## config.mk

```make
export PLATFORM = ihp-sg13g2
export DESIGN_NAME = ioiq_bank_steer
export DESIGN_NICKNAME = d
export VERILOG_FILES = /design/src/rtl/ioiq_bank_steer.sv
export SDC_FILE = /design/constraint.sdc
export NUM_CORES = 1
export LEC_CHECK = 0
export ABC_AREA = 0
export BUFFER_PORTS_ARGS = -buffer_cell sg13g2_buf_2
export CAP_MARGIN = 15
export CORE_ASPECT_RATIO = 1.25
export CORE_MARGIN = 20
export CORE_UTILIZATION = 35
export CTS_CLUSTER_SIZE = 6
export DETAILED_ROUTE_END_ITERATION = 8
export PLACE_DENSITY = 0.54
export SETUP_SLACK_MARGIN = 0.05
export SYNTH_ARGS = -nofsm -noshare
export SYNTH_HDL_FRONTEND = slang
export SYNTH_SLANG_ARGS = --single-unit
export TNS_END_PERCENT = 100
```

## constraint.sdc

```tcl
create_clock -name clk -period 1.5 [get_ports clk]
set_input_delay 0.15 -clock clk [delete_from_list [all_inputs] [get_ports clk]]
set_output_delay 0.15 -clock clk [all_outputs]
set_load 0.005 [all_outputs]
```

## src/rtl/ioiq_bank_steer.sv

```systemverilog
// ioiq_bank_steer: steers up to two renamed slots into two in-order IQ banks
// using per-bank credits and a round-robin preference pointer.
module ioiq_bank_steer #(
    parameter int BANK_DEPTH = 8,
    parameter int CNT_W      = $clog2(BANK_DEPTH + 1)
) (
    input  logic               clk,
    input  logic               reset,
    input  logic [1:0]         in_valid,
    input  logic               ext_stall,
    input  logic               if_recall,
    input  logic [1:0]         bank_pop,
    input  logic [2*CNT_W-1:0] bank_occ_after_recall,
    output logic [1:0]         push_valid,
    output logic [1:0]         push_slot,
    output logic               int_stall,
    output logic [2*CNT_W-1:0] credit,
    output logic               rr_ptr,
    output logic               credit_err,
    output logic [15:0]        stall_cycles
);
    localparam logic [CNT_W-1:0] FULL = CNT_W'(BANK_DEPTH);

    logic [CNT_W-1:0] cr [2];
    logic pair, single, tgt, accept, go;

    assign credit = {cr[1], cr[0]};

    always_comb begin
        pair       = &in_valid;
        single     = ^in_valid;
        tgt        = (cr[0] == cr[1]) ? rr_ptr : (cr[1] > cr[0]);
        accept     = pair ? (cr[0] != '0 && cr[1] != '0) : single ? (cr[tgt] != '0) : 1'b0;
        go         = accept & ~ext_stall & ~if_recall & ~reset;
        push_valid = !go ? 2'b00 : pair ? 2'b11 : (2'b01 << tgt);
        // Pair: bank rr_ptr takes the older slot; single: both lanes carry the lone slot index.
        push_slot  = pair ? (rr_ptr ? 2'b01 : 2'b10) : {2{in_valid[1]}};
        int_stall  = reset ? ext_stall : if_recall ? 1'b0 : ext_stall | (|in_valid & ~accept);
    end

    always_ff @(posedge clk or posedge reset) begin
        if (reset) begin
            cr[0]        <= FULL;
            cr[1]        <= FULL;
            rr_ptr       <= 1'b0;
            credit_err   <= 1'b0;
            stall_cycles <= '0;
        end else begin
            if (if_recall) begin
                for (int b = 0; b < 2; b++)
                    cr[b] <= FULL - bank_occ_after_recall[b*CNT_W +: CNT_W];
                rr_ptr <= 1'b0;
            end else begin
                for (int b = 0; b < 2; b++)
                    if (bank_pop[b] && !push_valid[b] && cr[b] == FULL)
                        credit_err <= 1'b1;
                    else
                        cr[b] <= cr[b] - CNT_W'(push_valid[b]) + CNT_W'(bank_pop[b]);
                if (|push_valid)
                    rr_ptr <= pair ? ~rr_ptr : ~tgt;
            end
            if (int_stall && |in_valid && stall_cycles != 16'hFFFF)
                stall_cycles <= stall_cycles + 16'd1;
        end
    end
endmodule

```

======== After elaboration in Yosys (flattened, before gate mapping) ========
Cells that the tools add are included.
operators by class
  add/sub/neg operators ................... 7
  magnitude comparators ................... 2
  eq/ne operators ......................... 6
  shifts and indexed selects .............. 1
  mux-type cells .......................... 20
  bitwise gates (word level) .............. 12
  reduce and logical (&&, ||, !) cells .... 19
operators with widths
  cell                     count
  $mux W4                  5
  $add A16 B1 Y16 const B  1
  $ne A16 B16 Y1 const B   1
  $reduce_bool A4 Y1       3
  $mux W1                  10
  $add A4 B1 Y4            2
  $eq A4 B4 Y1 const B     2
  $mux W2                  4
  $mux W8                  1
  $sub A4 B1 Y4            2
  $sub A4 B4 Y4 const A    2
  $logic_and A1 B1 Y1      7
  $not A1 Y1               6
  $and A1 B1 Y1            4
  $eq A4 B4 Y1             1
  $gt A4 B4 Y1             1
  $ne A2 B2 Y1 const B     2
  $reduce_and A2 Y1        2
  $reduce_bool A2 Y1       2
  $reduce_or A2 Y1         2
  $ge A2 B2 Y1 const B     1
  $logic_not A1 Y1         2
  $not A1 Y2               1
  $reduce_xor A2 Y1        1
  other kinds (2)          2
storage, ports and cells
  flip-flop bits (word level) ............. 26
  bits of input ports ..................... 16
  output and inout port bits .............. 31
  logic and storage cells ................. 72

======== Longest topological paths before layout ========
Gate-level depths: netlist (run 1).
  depth in word-level cells ............... 18
  mapped depth ............................ 11
  depth with buffers taken out ............ 8

======== Worst setup path before layout (run 1) ========
Ideal clock, no wire load.
  path type ............................... register to register
  from .................................... register cr, in the netlist credit[1]
  to ...................................... register stall_cycles[2]
  library setup time ...................... 0.123 ns
  arrival ................................. 1.438 ns
  data required time ...................... 1.377 ns
  setup slack ............................. -0.060 ns
  stages on the path, launching flop included .. 10
  path buffers ............................ 2
  clock period less this slack ............ 1.560 ns
  path through ............................ dfrbpq_1 > a221oi_1 > o21ai_1 > and3_1 > o21ai_1 > a221oi_1 > buf_2 > buf_8 > nand4_1 > xnor2_1
on the way
  longest elaborated chain between the ends .. 16
  elaborated cells on any way between the ends .. 19
  those cells by class .................... order compare: 1; eq/ne: 1; mux: 8; bitwise: 4; reduce/logical: 5
RTL lines
  element                                       RTL line  source
  start, declared                               24        logic [CNT_W-1:0] cr [2];
  start signal, assigned by index               51        cr[b] <= FULL - bank_occ_after_recall[b*CNT_W +: CNT_W];
  start signal, assigned by index               58        cr[b] <= cr[b] - CNT_W'(push_valid[b]) + CNT_W'(bank_pop[b]);
  $gt A4 B4 Y1 or $eq A4 B4 Y1 (tied branches)  32        tgt = (cr[0] == cr[1]) ? rr_ptr : (cr[1] > cr[0]);
  $mux W1                                       32
  $not A1 Y2 (implied by the code)              33        accept = pair ? (cr[0] != '0 && cr[1] != '0) : single ? (cr[tgt] != '0) : 1'b0;
  $mux W4 (implied by the code) (3 in a row)    33
  $reduce_bool A4 Y1                            33
  $mux W1                                       33
  $mux W1 *                                     33
  $not A1 Y1 *                                  38        int_stall = reset ? ext_stall : if_recall ? 1'b0 : ext_stall | (|in_valid & ~accept);
  $and A1 B1 Y1 *                               38
  $or A1 B1 Y1 *                                38
  $mux W1 * (2 in a row)                        38
  $logic_and A1 B1 Y1 * (2 in a row)            62        if (int_stall && |in_valid && stall_cycles != 16'hFFFF)
  end signal, assigned                          63        stall_cycles <= stall_cycles + 16'd1;
  end, declared                                 20        output logic [15:0] stall_cycles
Mark *: on every way between the ends. The rest lies on a longest branch, timed or not. The select of a mux whose other input is x is not followed.
A chain may end at the register's enable or synchronous reset.

======== Worst setup path in the final report (run 1) ========
  from .................................... register cr, in the netlist credit[4]
  to ...................................... register stall_cycles[7]
Same word-level chain as after synthesis.

==> impl_metrics.py, run 1 <==
metrics = {
    "floorplan": {
        "core_area_um2": 9250,
        "start_util_pct": 36.3,
        "fp.dieH_um": 150,
        "die_area_um2": 19100,
        "tapCellCount": 0,
        "die_x_um": 128,
        "ios": 47,
        "num_rows": 28,
    },
    "critical_path": {
        "worstPathMaxFanout": 8,
        "required_ns": 1.58,
        "cp-start-kind": "flop",
        "worstPathArrival_ns": 1.66,
        "critPathKind": "flop to flop",
        "cp-end-kind": "flop",
    },
    "yosys": {
        "ys_ff_latch": 26,
        "syn_area_per_cell_um2": 15.1,
        "synth.largest_area_cell": "dfrbpq_1",
        "synthCells": 222,
        "synth_area_um2": 3360,
        "synth_common_cells": "dfrbpq_1, xnor2_1, nor2_1, o21ai_1, nand2_1",
        "yosysSeqAreaShare_pct": 37.9,
        "synthTopCellsByArea": "dfrbpq_1, xnor2_1, o21ai_1, nand4_1, a221oi_1",
        "synth-main-ff-cell": "dfrbpq_1",
        "synthMostInstantiatedCell": "dfrbpq_1",
        "synth_fp_nets": 238,
        "yosysTopAreaCellShare_pct": 37.9,
        "ys.warnings.count": 1,
        "yosysUniqueCellTypes": 31,
    },
    "placed_design": {
        "dp_slack_ns": -0.0589,
        "post-dp-hpwl_mm": 6.15,
        "placed_cells": 318,
        "portBuffers": 46,
        "place_congestion": 0.501,
    },
    "route": {
        "drc": 0,
        "wl_per_cell_um": 23.2,
        "post_drt_via_cell_ratio": 5.87,
        "drt_pass1_iterations": 4,
        "drt-initial-drc-count": 119,
        "vias": 2007,
        "ant_nets": 0,
        "wl_mm": 7.93,
    },
    "cts": {
        "cts.clk_slew.worst_paths_ns": 0.05,
        "cts_buffers": 5,
        "clk_latency_ns": 0.20,
        "clockBufferDepth": 2,
        "htree_levels": 2,
        "cts.sinks": 26,
        "cts_tree": "done",
        "hold_buffers": 0,
        "cts_root_buf": "buf_4",
    },
    "grt": {
        "grt_max_degree": 9,
        "grt_first_pass_wirelength_mm": 12.2,
        "grt_pass1_vias": 1971,
        "track_usage_pct": 5.72,
        "antenna_found_initial": 0,
        "grt_overflow": 0,
    },
    "power_and_ir_drop": {
        "ir_worst_vdd_mv": 3.29,
        "power_density_nw_per_um2": 458,
        "p_leak_nw": 319,
    },
    "timing": {
        "relSlewSlack_pct": 88.8,
        "rsz0062_at_grt": "true",
        "layout_setup_ws_ns": -0.0803,
        "finalMaxSlewViolations": 0,
        "tightestPinTransition_ns": 0.282,
        "fanout_violations": 0,
        "period_minus_slack_ns": 1.58,
        "setup_viol": 27,
        "hold_viol": 0,
        "fmax_ghz": 0.633,
        "fin_skew_ns": 0.00634,
        "post-route-period-util_pct": 105,
    },
    "finish": {
        "layout-drive-gt1-share_pct": 26.9,
        "final_core_util_pct": 48.3,
        "syn_to_final_growth_pct": 33.0,
        "nNetsFinal": 357,
        "n_antenna_cell": 0,
        "stdcell_count": 342,
    },
    "flow_run": {
        "drv_cap": 0,
    },
    "run_status": {
        "status": "finished with violations",
        "violations": "negative setup slack",
    },
    "min_path": {
        "min_path_type": "input pin to flop",
    },
}
through the flow:
| step | hold WS [ns] | area (µm²) | setup TNS (ns) | total power, mW |
|---|---|---|---|---|
| floorplan | 0.249 | 3390 | -0.0212 | 1.45 |
| global placement | 0.281 | 4130 | -0.234 | 1.69 |
| detailed placement | 0.283 | 4130 | -0.499 | 1.69 |
| CTS | 0.133 | 4380 | -0.939 | 2.04 |
| global route | 0.142 | 4470 | -5.11 | 2.16 |
| finish | 0.146 | 4470 | -1.32 | 2.05 |
flip-flops by register name, summed over array words and instances, names as in the netlist:
name / count
stall_cycles: 16
credit: 8
credit_err: 1
rr_ptr: 1
cell usage in the layout (no fill, tap or decap), drive strengths merged:
cell / instances
buf: 130
dfrbpq: 26
xnor2: 20
nor2: 17
o21ai: 16
nand2: 14
nand4: 13
nand3: 12
nor3: 12
inv: 10
and2: 9
a221oi: 8
a21oi: 8
and3: 7
nand2b: 6
and4: 6
nor4: 6
a21o: 5
mux2: 4
nor2b: 3
nand3b: 3
or3: 2
xor2: 2
or2: 2
or4: 1
logic make-up after synthesis:
logic type,share of synthesized area (%)
compound gates,11.8
xor+xnor,9.51
buf+inv,5.73
flops,37.9
mux,2.16
simple gates,32.8
critical path, stage by stage, from the launching register on:
cell and delay, ns:
dfrbpq_2 0.20, nand2_2 0.05, a221oi_1 0.17, o21ai_1 0.12
buf_2 0.10, nor3_2 0.07, o21ai_1 0.10, a221oi_1 0.17
buf_2 0.16, buf_8 0.10, nand4_1 0.10, xnor2_1 0.12
layout make-up:
type | count | area, µm²
Timing Repair Buffer | 124 | 1060
Clock inverter | 2 | 10.9
Multi-Input combinational cell | 176 | 1990
Sequential cell | 26 | 1290
Inverter | 8 | 45.4
Fill cell | 568 | 4780
Clock buffer | 6 | 79.8
path summary, 6_finish.rpt:
path                                           from          endpoint  slack [ns]  cells past startpoint
hold reg to reg                    stall_cycles[10]  stall_cycles[10]        0.29                      1
max in group asynchronous                     reset         credit[6]        0.58                      5
min in group asynchronous                     reset         credit[7]        0.41                      3
setup / recovery                          credit[4]   stall_cycles[7]       -0.08                     11
hold / removal             bank_occ_after_recall[4]         credit[4]        0.15                      3
setup reg to reg                          credit[4]   stall_cycles[7]       -0.08                     11
per-layer routing:
| metal | track usage (%) | wire, µm |
|---|---|---|
| Metal5 | 0 | 0 |
| Metal4 | 0 | 247 |
| Metal2 | 15.7 | 4470 |
| Metal3 | 8.14 | 3210 |
where the power goes:
| group | internal, mW | switching, mW |
|---|---|---|
| Clock | 0.135 | 0.154 |
| Sequential | 1.07 | 0.0499 |
| Combinational | 0.312 | 0.322 |
repair_timing:
item,4_1_cts,5_1_grt
setup endpoints to repair,28,29
cloned,0,0
setup buffers,11,5
pin swaps,13,4
resized for setup,15,8
(Power assumes the default switching activity.)
==> inputs of run 2 (changes only) <==
--- a/constraint.sdc
+++ b/constraint.sdc
@@ -3,2 +3,2 @@
 set_output_delay 0.15 -clock clk [all_outputs]
-set_load 0.005 [all_outputs]
+set_load 0.01 [all_outputs]
==> run 2 against run 1 <==
Net effect: global-route usage is 0.11 points higher; die area stayed put; the flow still finishes with violations (negative setup slack); critical path depth is 1 lower; sequential share of layout area is 0.47 points lower; core utilization is 1.0 points higher; power is 1.7% higher; sequential power hardly changed; largest cell class unchanged.
==> impl_metrics.py, run 2 (synthesis gave the netlist of run 1 again) <==
metrics = {
    "floorplan": {
        "tapCellCount": 0,
        "start_util_pct": 36.3,
        "ios": 47,
        "die_x_um": 128,
        "core_area_um2": 9250,
        "num_rows": 28,
        "die_area_um2": 19100,
        "fp.dieH_um": 150,
    },
    "timing": {
        "fanout_violations": 0,
        "hold_viol": 0,
        "tightestPinTransition_ns": 0.277,
        "post-route-period-util_pct": 112,
        "finalMaxSlewViolations": 0,
        "period_minus_slack_ns": 1.67,
        "layout_setup_ws_ns": -0.173,
        "whs_ns": 0.131,
        "relSlewSlack_pct": 89.0,
        "fin_setup_tns_ns": -2.73,
        "fin_skew_ns": 0.0112,
        "rsz0062_at_grt": "true",
        "setup_viol": 28,
        "fmax_ghz": 0.598,
    },
    "power_and_ir_drop": {
        "finalPower_mw": 2.08,
        "ir_worst_vdd_mv": 4.31,
        "power_density_nw_per_um2": 456,
        "p_sw_mw": 0.552,
        "internal_power_mw": 1.53,
        "combPwrFrac_pct": 32.3,
        "clock_power_share_pct": 13.6,
        "p_leak_nw": 314,
        "power.share.sequential_pct": 54.1,
        "switching_share_pct": 26.5,
    },
    "run_status": {
        "status": "finished with violations",
        "violations": "negative setup slack",
    },
    "grt": {
        "grt_pass1_vias": 2004,
        "grt_max_degree": 9,
        "grt_overflow": 0,
        "grt_first_pass_wirelength_mm": 12.3,
        "track_usage_pct": 5.83,
        "antenna_found_initial": 0,
    },
    "route": {
        "drc": 0,
        "drt-initial-drc-count": 112,
        "drt_pass1_iterations": 4,
        "wl_mm": 8.17,
        "ant_nets": 0,
        "vias": 2017,
        "wl_per_cell_um": 23.3,
        "post_drt_via_cell_ratio": 5.75,
    },
    "cts": {
        "cts_buffers": 5,
        "htree_levels": 2,
        "cts.sinks": 26,
        "cts_tree": "done",
        "cts.clk_slew.worst_paths_ns": 0.06,
        "clockBufferDepth": 2,
        "cts_root_buf": "buf_4",
        "clk_latency_ns": 0.20,
    },
    "placed_design": {
        "place_congestion": 0.512,
        "placed_cells": 327,
        "portBuffers": 46,
        "dp_slack_ns": -0.0843,
        "post-dp-hpwl_mm": 6.41,
    },
    "finish": {
        "multiInputGateArea_um2": 2010,
        "n_antenna_cell": 0,
        "largest_reg_flops": 16,
        "syn_to_final_growth_pct": 35.8,
        "seq_area_um2": 1290,
        "regMostFlops": "stall_cycles",
        "layout-drive-gt1-share_pct": 28.2,
        "stdcell_count": 351,
        "layout_common_cells": "buf_1, buf_2, xnor2_1",
        "num-fill-cells": 572,
        "final_common_cell": "buf_1",
        "nNetsFinal": 367,
    },
    "critical_path": {
        "crit_chain": "nand2_2 > a221oi_1 > o21ai_1 > and3_1 > o21ai_1 > buf_1 > o21ai_1 > a221oi_1 > nor3_1 > buf_2",
        "max_stage_delay_ns": 0.21,
        "worstPathMaxFanout": 4,
        "cp-start-kind": "flop",
        "cp-end-kind": "output pin",
        "crit_top_cell": "o21ai_1",
        "critPathKind": "flop to output pin",
        "required_ns": 1.35,
        "worstPathArrival_ns": 1.52,
        "crit_slowest_cell": "dfrbpq_2",
    },
    "min_path": {
        "min_path_type": "input pin to flop",
    },
    "flow_run": {
        "drv_cap": 0,
    },
}
==> run 2: area by class of cell <==
class / count / share of cell area, %
repair buffers: 134 / 24.8
clock buffers: 5 / 1.59
flip-flops and latches: 26 / 28.3
inverters: 8 / 1.07
multi-input cells: 176 / 44.0
clock inverters: 2 / 0.239
==> run 2: power groups by stage <==
stage / Clock (mW) / Sequential, mW / Combinational (mW)
after floorplan: 0 / 1.17 / 0.303
after global placement: 0 / 1.14 / 0.608
after detailed placement: 0 / 1.14 / 0.610
after CTS: 0.291 / 1.12 / 0.634
after global routing: 0.320 / 1.13 / 0.739
final: 0.283 / 1.13 / 0.672
==> run 2: worst max-delay path, delay by kind of cell, from the launching register on <==
| kind | cells | cell delay, ns |
|---|---|---|
| simple gates | 3 | 0.24 |
| compound gates | 5 | 0.68 |
| flops | 1 | 0.21 |
| buf+inv | 2 | 0.19 |
==> run 2: repair_timing <==
action | CTS | global route
hold buffers | 0 | 0
endpoints found under the setup margin | 29 | 29
setup buffers | 13 | 8
pin swaps | 18 | 18
resized for setup | 8 | 18
==> run 2: per-layer routing <==
layer	up-vias	wire length [µm]	share of wire [%]	track usage (%)
Metal1	1088	-	-	-
Metal5	-	0	0	0
Metal2	886	4670	57	15.8
Metal3	43	3260	40	8.46
Metal4	0	240	2.9	0
==> run 2: per-stage QoR <==
stage / cell area [µm²] / util (%)
global placement: 4210 / 45.6
floorplan: 3410 / -
finish: 4560 / 49.3
CTS: 4420 / 47.8
detailed placement: 4210 / 45.6
global route: 4560 / 49.3
==> run 2: final timing paths <==
kind                                               start                to  slack [ns]  cells past startpoint
worst min register to register           stall_cycles[7]   stall_cycles[7]        0.29                      1
min in group asynchronous                          reset  stall_cycles[13]        0.32                      2
worst min-delay path            bank_occ_after_recall[4]         credit[4]        0.13                      3
worst max-delay path                           credit[4]         int_stall       -0.17                     10
worst max register to register                 credit[4]   stall_cycles[7]       -0.14                     11
max in group asynchronous                          reset   stall_cycles[5]        0.62                      4
==> inputs of run 3 (changes only) <==
- CTS_BUF_LIST: not set -> sg13g2_buf_16
==> run 3 against run 2 <==
Net effect: the flow still finishes with violations (negative setup slack); via count fell by 2.8%; clock power is 150% higher; register-to-register slack gained 0.08 ns; design area up 0.99%; cell count down 2.3%; largest cell class unchanged.
==> impl_metrics.py, run 3 (synthesis gave the netlist of run 1 again) <==
metrics = {
    "run_status": {
        "status": "finished with violations",
        "violations": "negative setup slack",
    },
    "grt": {
        "grt_max_degree": 9,
        "use_metal3_pct": 8.61,
        "grt_overflow": 0,
        "track_usage_pct": 5.85,
        "antenna_found_initial": 0,
        "grt_first_pass_wirelength_mm": 12.3,
        "metal4_usage_pct": 0,
        "top_usage_layer": "Metal2",
        "gr-usage-metal2_pct": 15.6,
        "grt_pass1_vias": 1992,
    },
    "critical_path": {
        "r2r_cells": 11,
        "reg2reg_from": "credit[5]",
        "crit_chain": "inv_4 > a221oi_1 > o21ai_1 > buf_2 > a21o_1 > and4_2 > buf_2 > nor2_2 > buf_1 > buf_2",
        "critPathKind": "flop to output pin",
        "crit_top_cell": "buf_2",
        "cp-start-kind": "flop",
        "crit_slowest_cell": "o21ai_1",
        "cp-end-kind": "output pin",
        "required_ns": 1.35,
        "max_stage_delay_ns": 0.24,
        "worstPathArrival_ns": 1.43,
        "startpoint": "credit[5]",
        "crit_end": "push_valid[1]",
        "r2r_end": "credit[4]",
        "worstPathMaxFanout": 4,
        "r2r_setup_slack_ns": -0.06,
    },
    "power_and_ir_drop": {
        "p_leak_nw": 313,
        "ir_worst_vdd_mv": 4.13,
        "power_density_nw_per_um2": 537,
    },
    "placed_design": {
        "placed_cells": 327,
        "dp_slack_ns": -0.0843,
        "place_congestion": 0.512,
        "post-dp-hpwl_mm": 6.41,
        "placedInstanceArea_um2": 4210,
        "portBuffers": 46,
    },
    "floorplan": {
        "die_x_um": 128,
        "num_rows": 28,
        "tapCellCount": 0,
        "ios": 47,
        "start_util_pct": 36.3,
        "die_area_um2": 19100,
        "fp.dieH_um": 150,
        "core_area_um2": 9250,
    },
    "timing": {
        "fin_skew_ns": 0.00208,
        "fmax_ghz": 0.633,
        "rsz0062_at_grt": "true",
        "fanout_violations": 0,
        "hold_viol": 0,
        "finalMaxSlewViolations": 0,
        "setup_viol": 23,
        "period_minus_slack_ns": 1.58,
        "layout_setup_ws_ns": -0.0804,
        "post-route-period-util_pct": 105,
        "relSlewSlack_pct": 88.4,
        "tightestPinTransition_ns": 0.291,
    },
    "route": {
        "drt-initial-drc-count": 110,
        "vias": 1961,
        "wl_per_cell_um": 23.1,
        "wl_mm": 7.92,
        "drt_pass1_iterations": 4,
        "ant_nets": 0,
        "post_drt_via_cell_ratio": 5.72,
        "drc": 0,
    },
    "cts": {
        "cts.sinks": 26,
        "cts.clk_slew.worst_paths_ns": 0.02,
        "cts_root_buf": "buf_16",
        "clockBufferDepth": 2,
        "clk_latency_ns": 0.14,
        "cts_tree": "done",
        "cts_buffers": 5,
        "htree_levels": 2,
    },
    "finish": {
        "syn_to_final_growth_pct": 37.1,
        "stdcell_count": 343,
        "largest_reg_flops": 16,
        "final_common_cell": "buf_1",
        "regMostFlops": "stall_cycles",
        "nNetsFinal": 359,
        "layout_common_cells": "buf_1, buf_2, xnor2_1",
        "layout-drive-gt1-share_pct": 27.4,
        "n_antenna_cell": 0,
        "design_area_um2": 4600,
    },
    "flow_run": {
        "drv_cap": 0,
    },
    "min_path": {
        "min_path_type": "input pin to flop",
    },
}
## run 3: cell count changes in the layout (fill, tap and decap cells not counted), moves of 2 or more
cell	before	now
buf_1	70	64
buf_4	7	1
buf_16	0	5
nor3_1	6	8
nor3_2	6	4
## run 3: worst min-delay path by stage
stage	startpoint	end	slack (ns)	cells past startpoint
finish	bank_occ_after_recall[4]	credit[4]	0.20	3
global route	bank_occ_after_recall[4]	credit[4]	0.20	3
CTS	bank_occ_after_recall[4]	credit[4]	0.20	3
detailed placement	stall_cycles[10]	stall_cycles[10]	0.28	1
global placement	stall_cycles[7]	stall_cycles[7]	0.28	1
floorplan	bank_occ_after_recall[4]	credit[4]	0.25	2
## run 3: area by class of cell
| cell class | count | area (µm²) |
|---|---|---|
| fillers | 569 | 4640 |
| multi-input cells | 176 | 1980 |
| flip-flops and latches | 26 | 1290 |
| repair buffers | 126 | 1050 |
| clock buffers | 5 | 227 |
| inverters | 8 | 49.0 |
| clock inverters | 2 | 10.9 |
## run 3: metal layers
metal   vias to the layer above  wire, µm
Metal1                     1072         -
Metal2                      854      4500
Metal3                       35      3210
Metal4                        0       208
Metal5                        -         0
## run 3: metrics by stage
| stage | utilization, % | power, mW | hold slack [ns] | setup TNS [ns] |
|---|---|---|---|---|
| after floorplan | - | 1.47 | 0.249 | -0.0674 |
| after global placement | 45.6 | 1.74 | 0.278 | -0.861 |
| after detailed placement | 45.6 | 1.75 | 0.284 | -0.796 |
| after CTS | 49.3 | 2.48 | 0.196 | -0.614 |
| after global routing | 49.8 | 2.59 | 0.202 | -3.73 |
| final | 49.8 | 2.47 | 0.202 | -0.765 |
## run 3: power breakdown
part | total, mW | switching, mW | internal, mW
combinational | 0.640 | 0.335 | 0.305
sequential | 1.13 | 0.0490 | 1.08
clock | 0.702 | 0.212 | 0.490
total | 2.47 | 0.596 | 1.88
## run 3: worst max-delay path, delay by kind of cell (launching register included)
family / cells / cell delay [ns]
compound gates: 3 / 0.44
flops: 1 / 0.19
buf+inv: 5 / 0.42
simple gates: 2 / 0.25
## run 3: repair_timing
action	CTS	global route
gates resized for setup	11	7
pin swaps	11	7
setup endpoints to repair	28	29
hold buffers	0	0
setup buffers	8	2
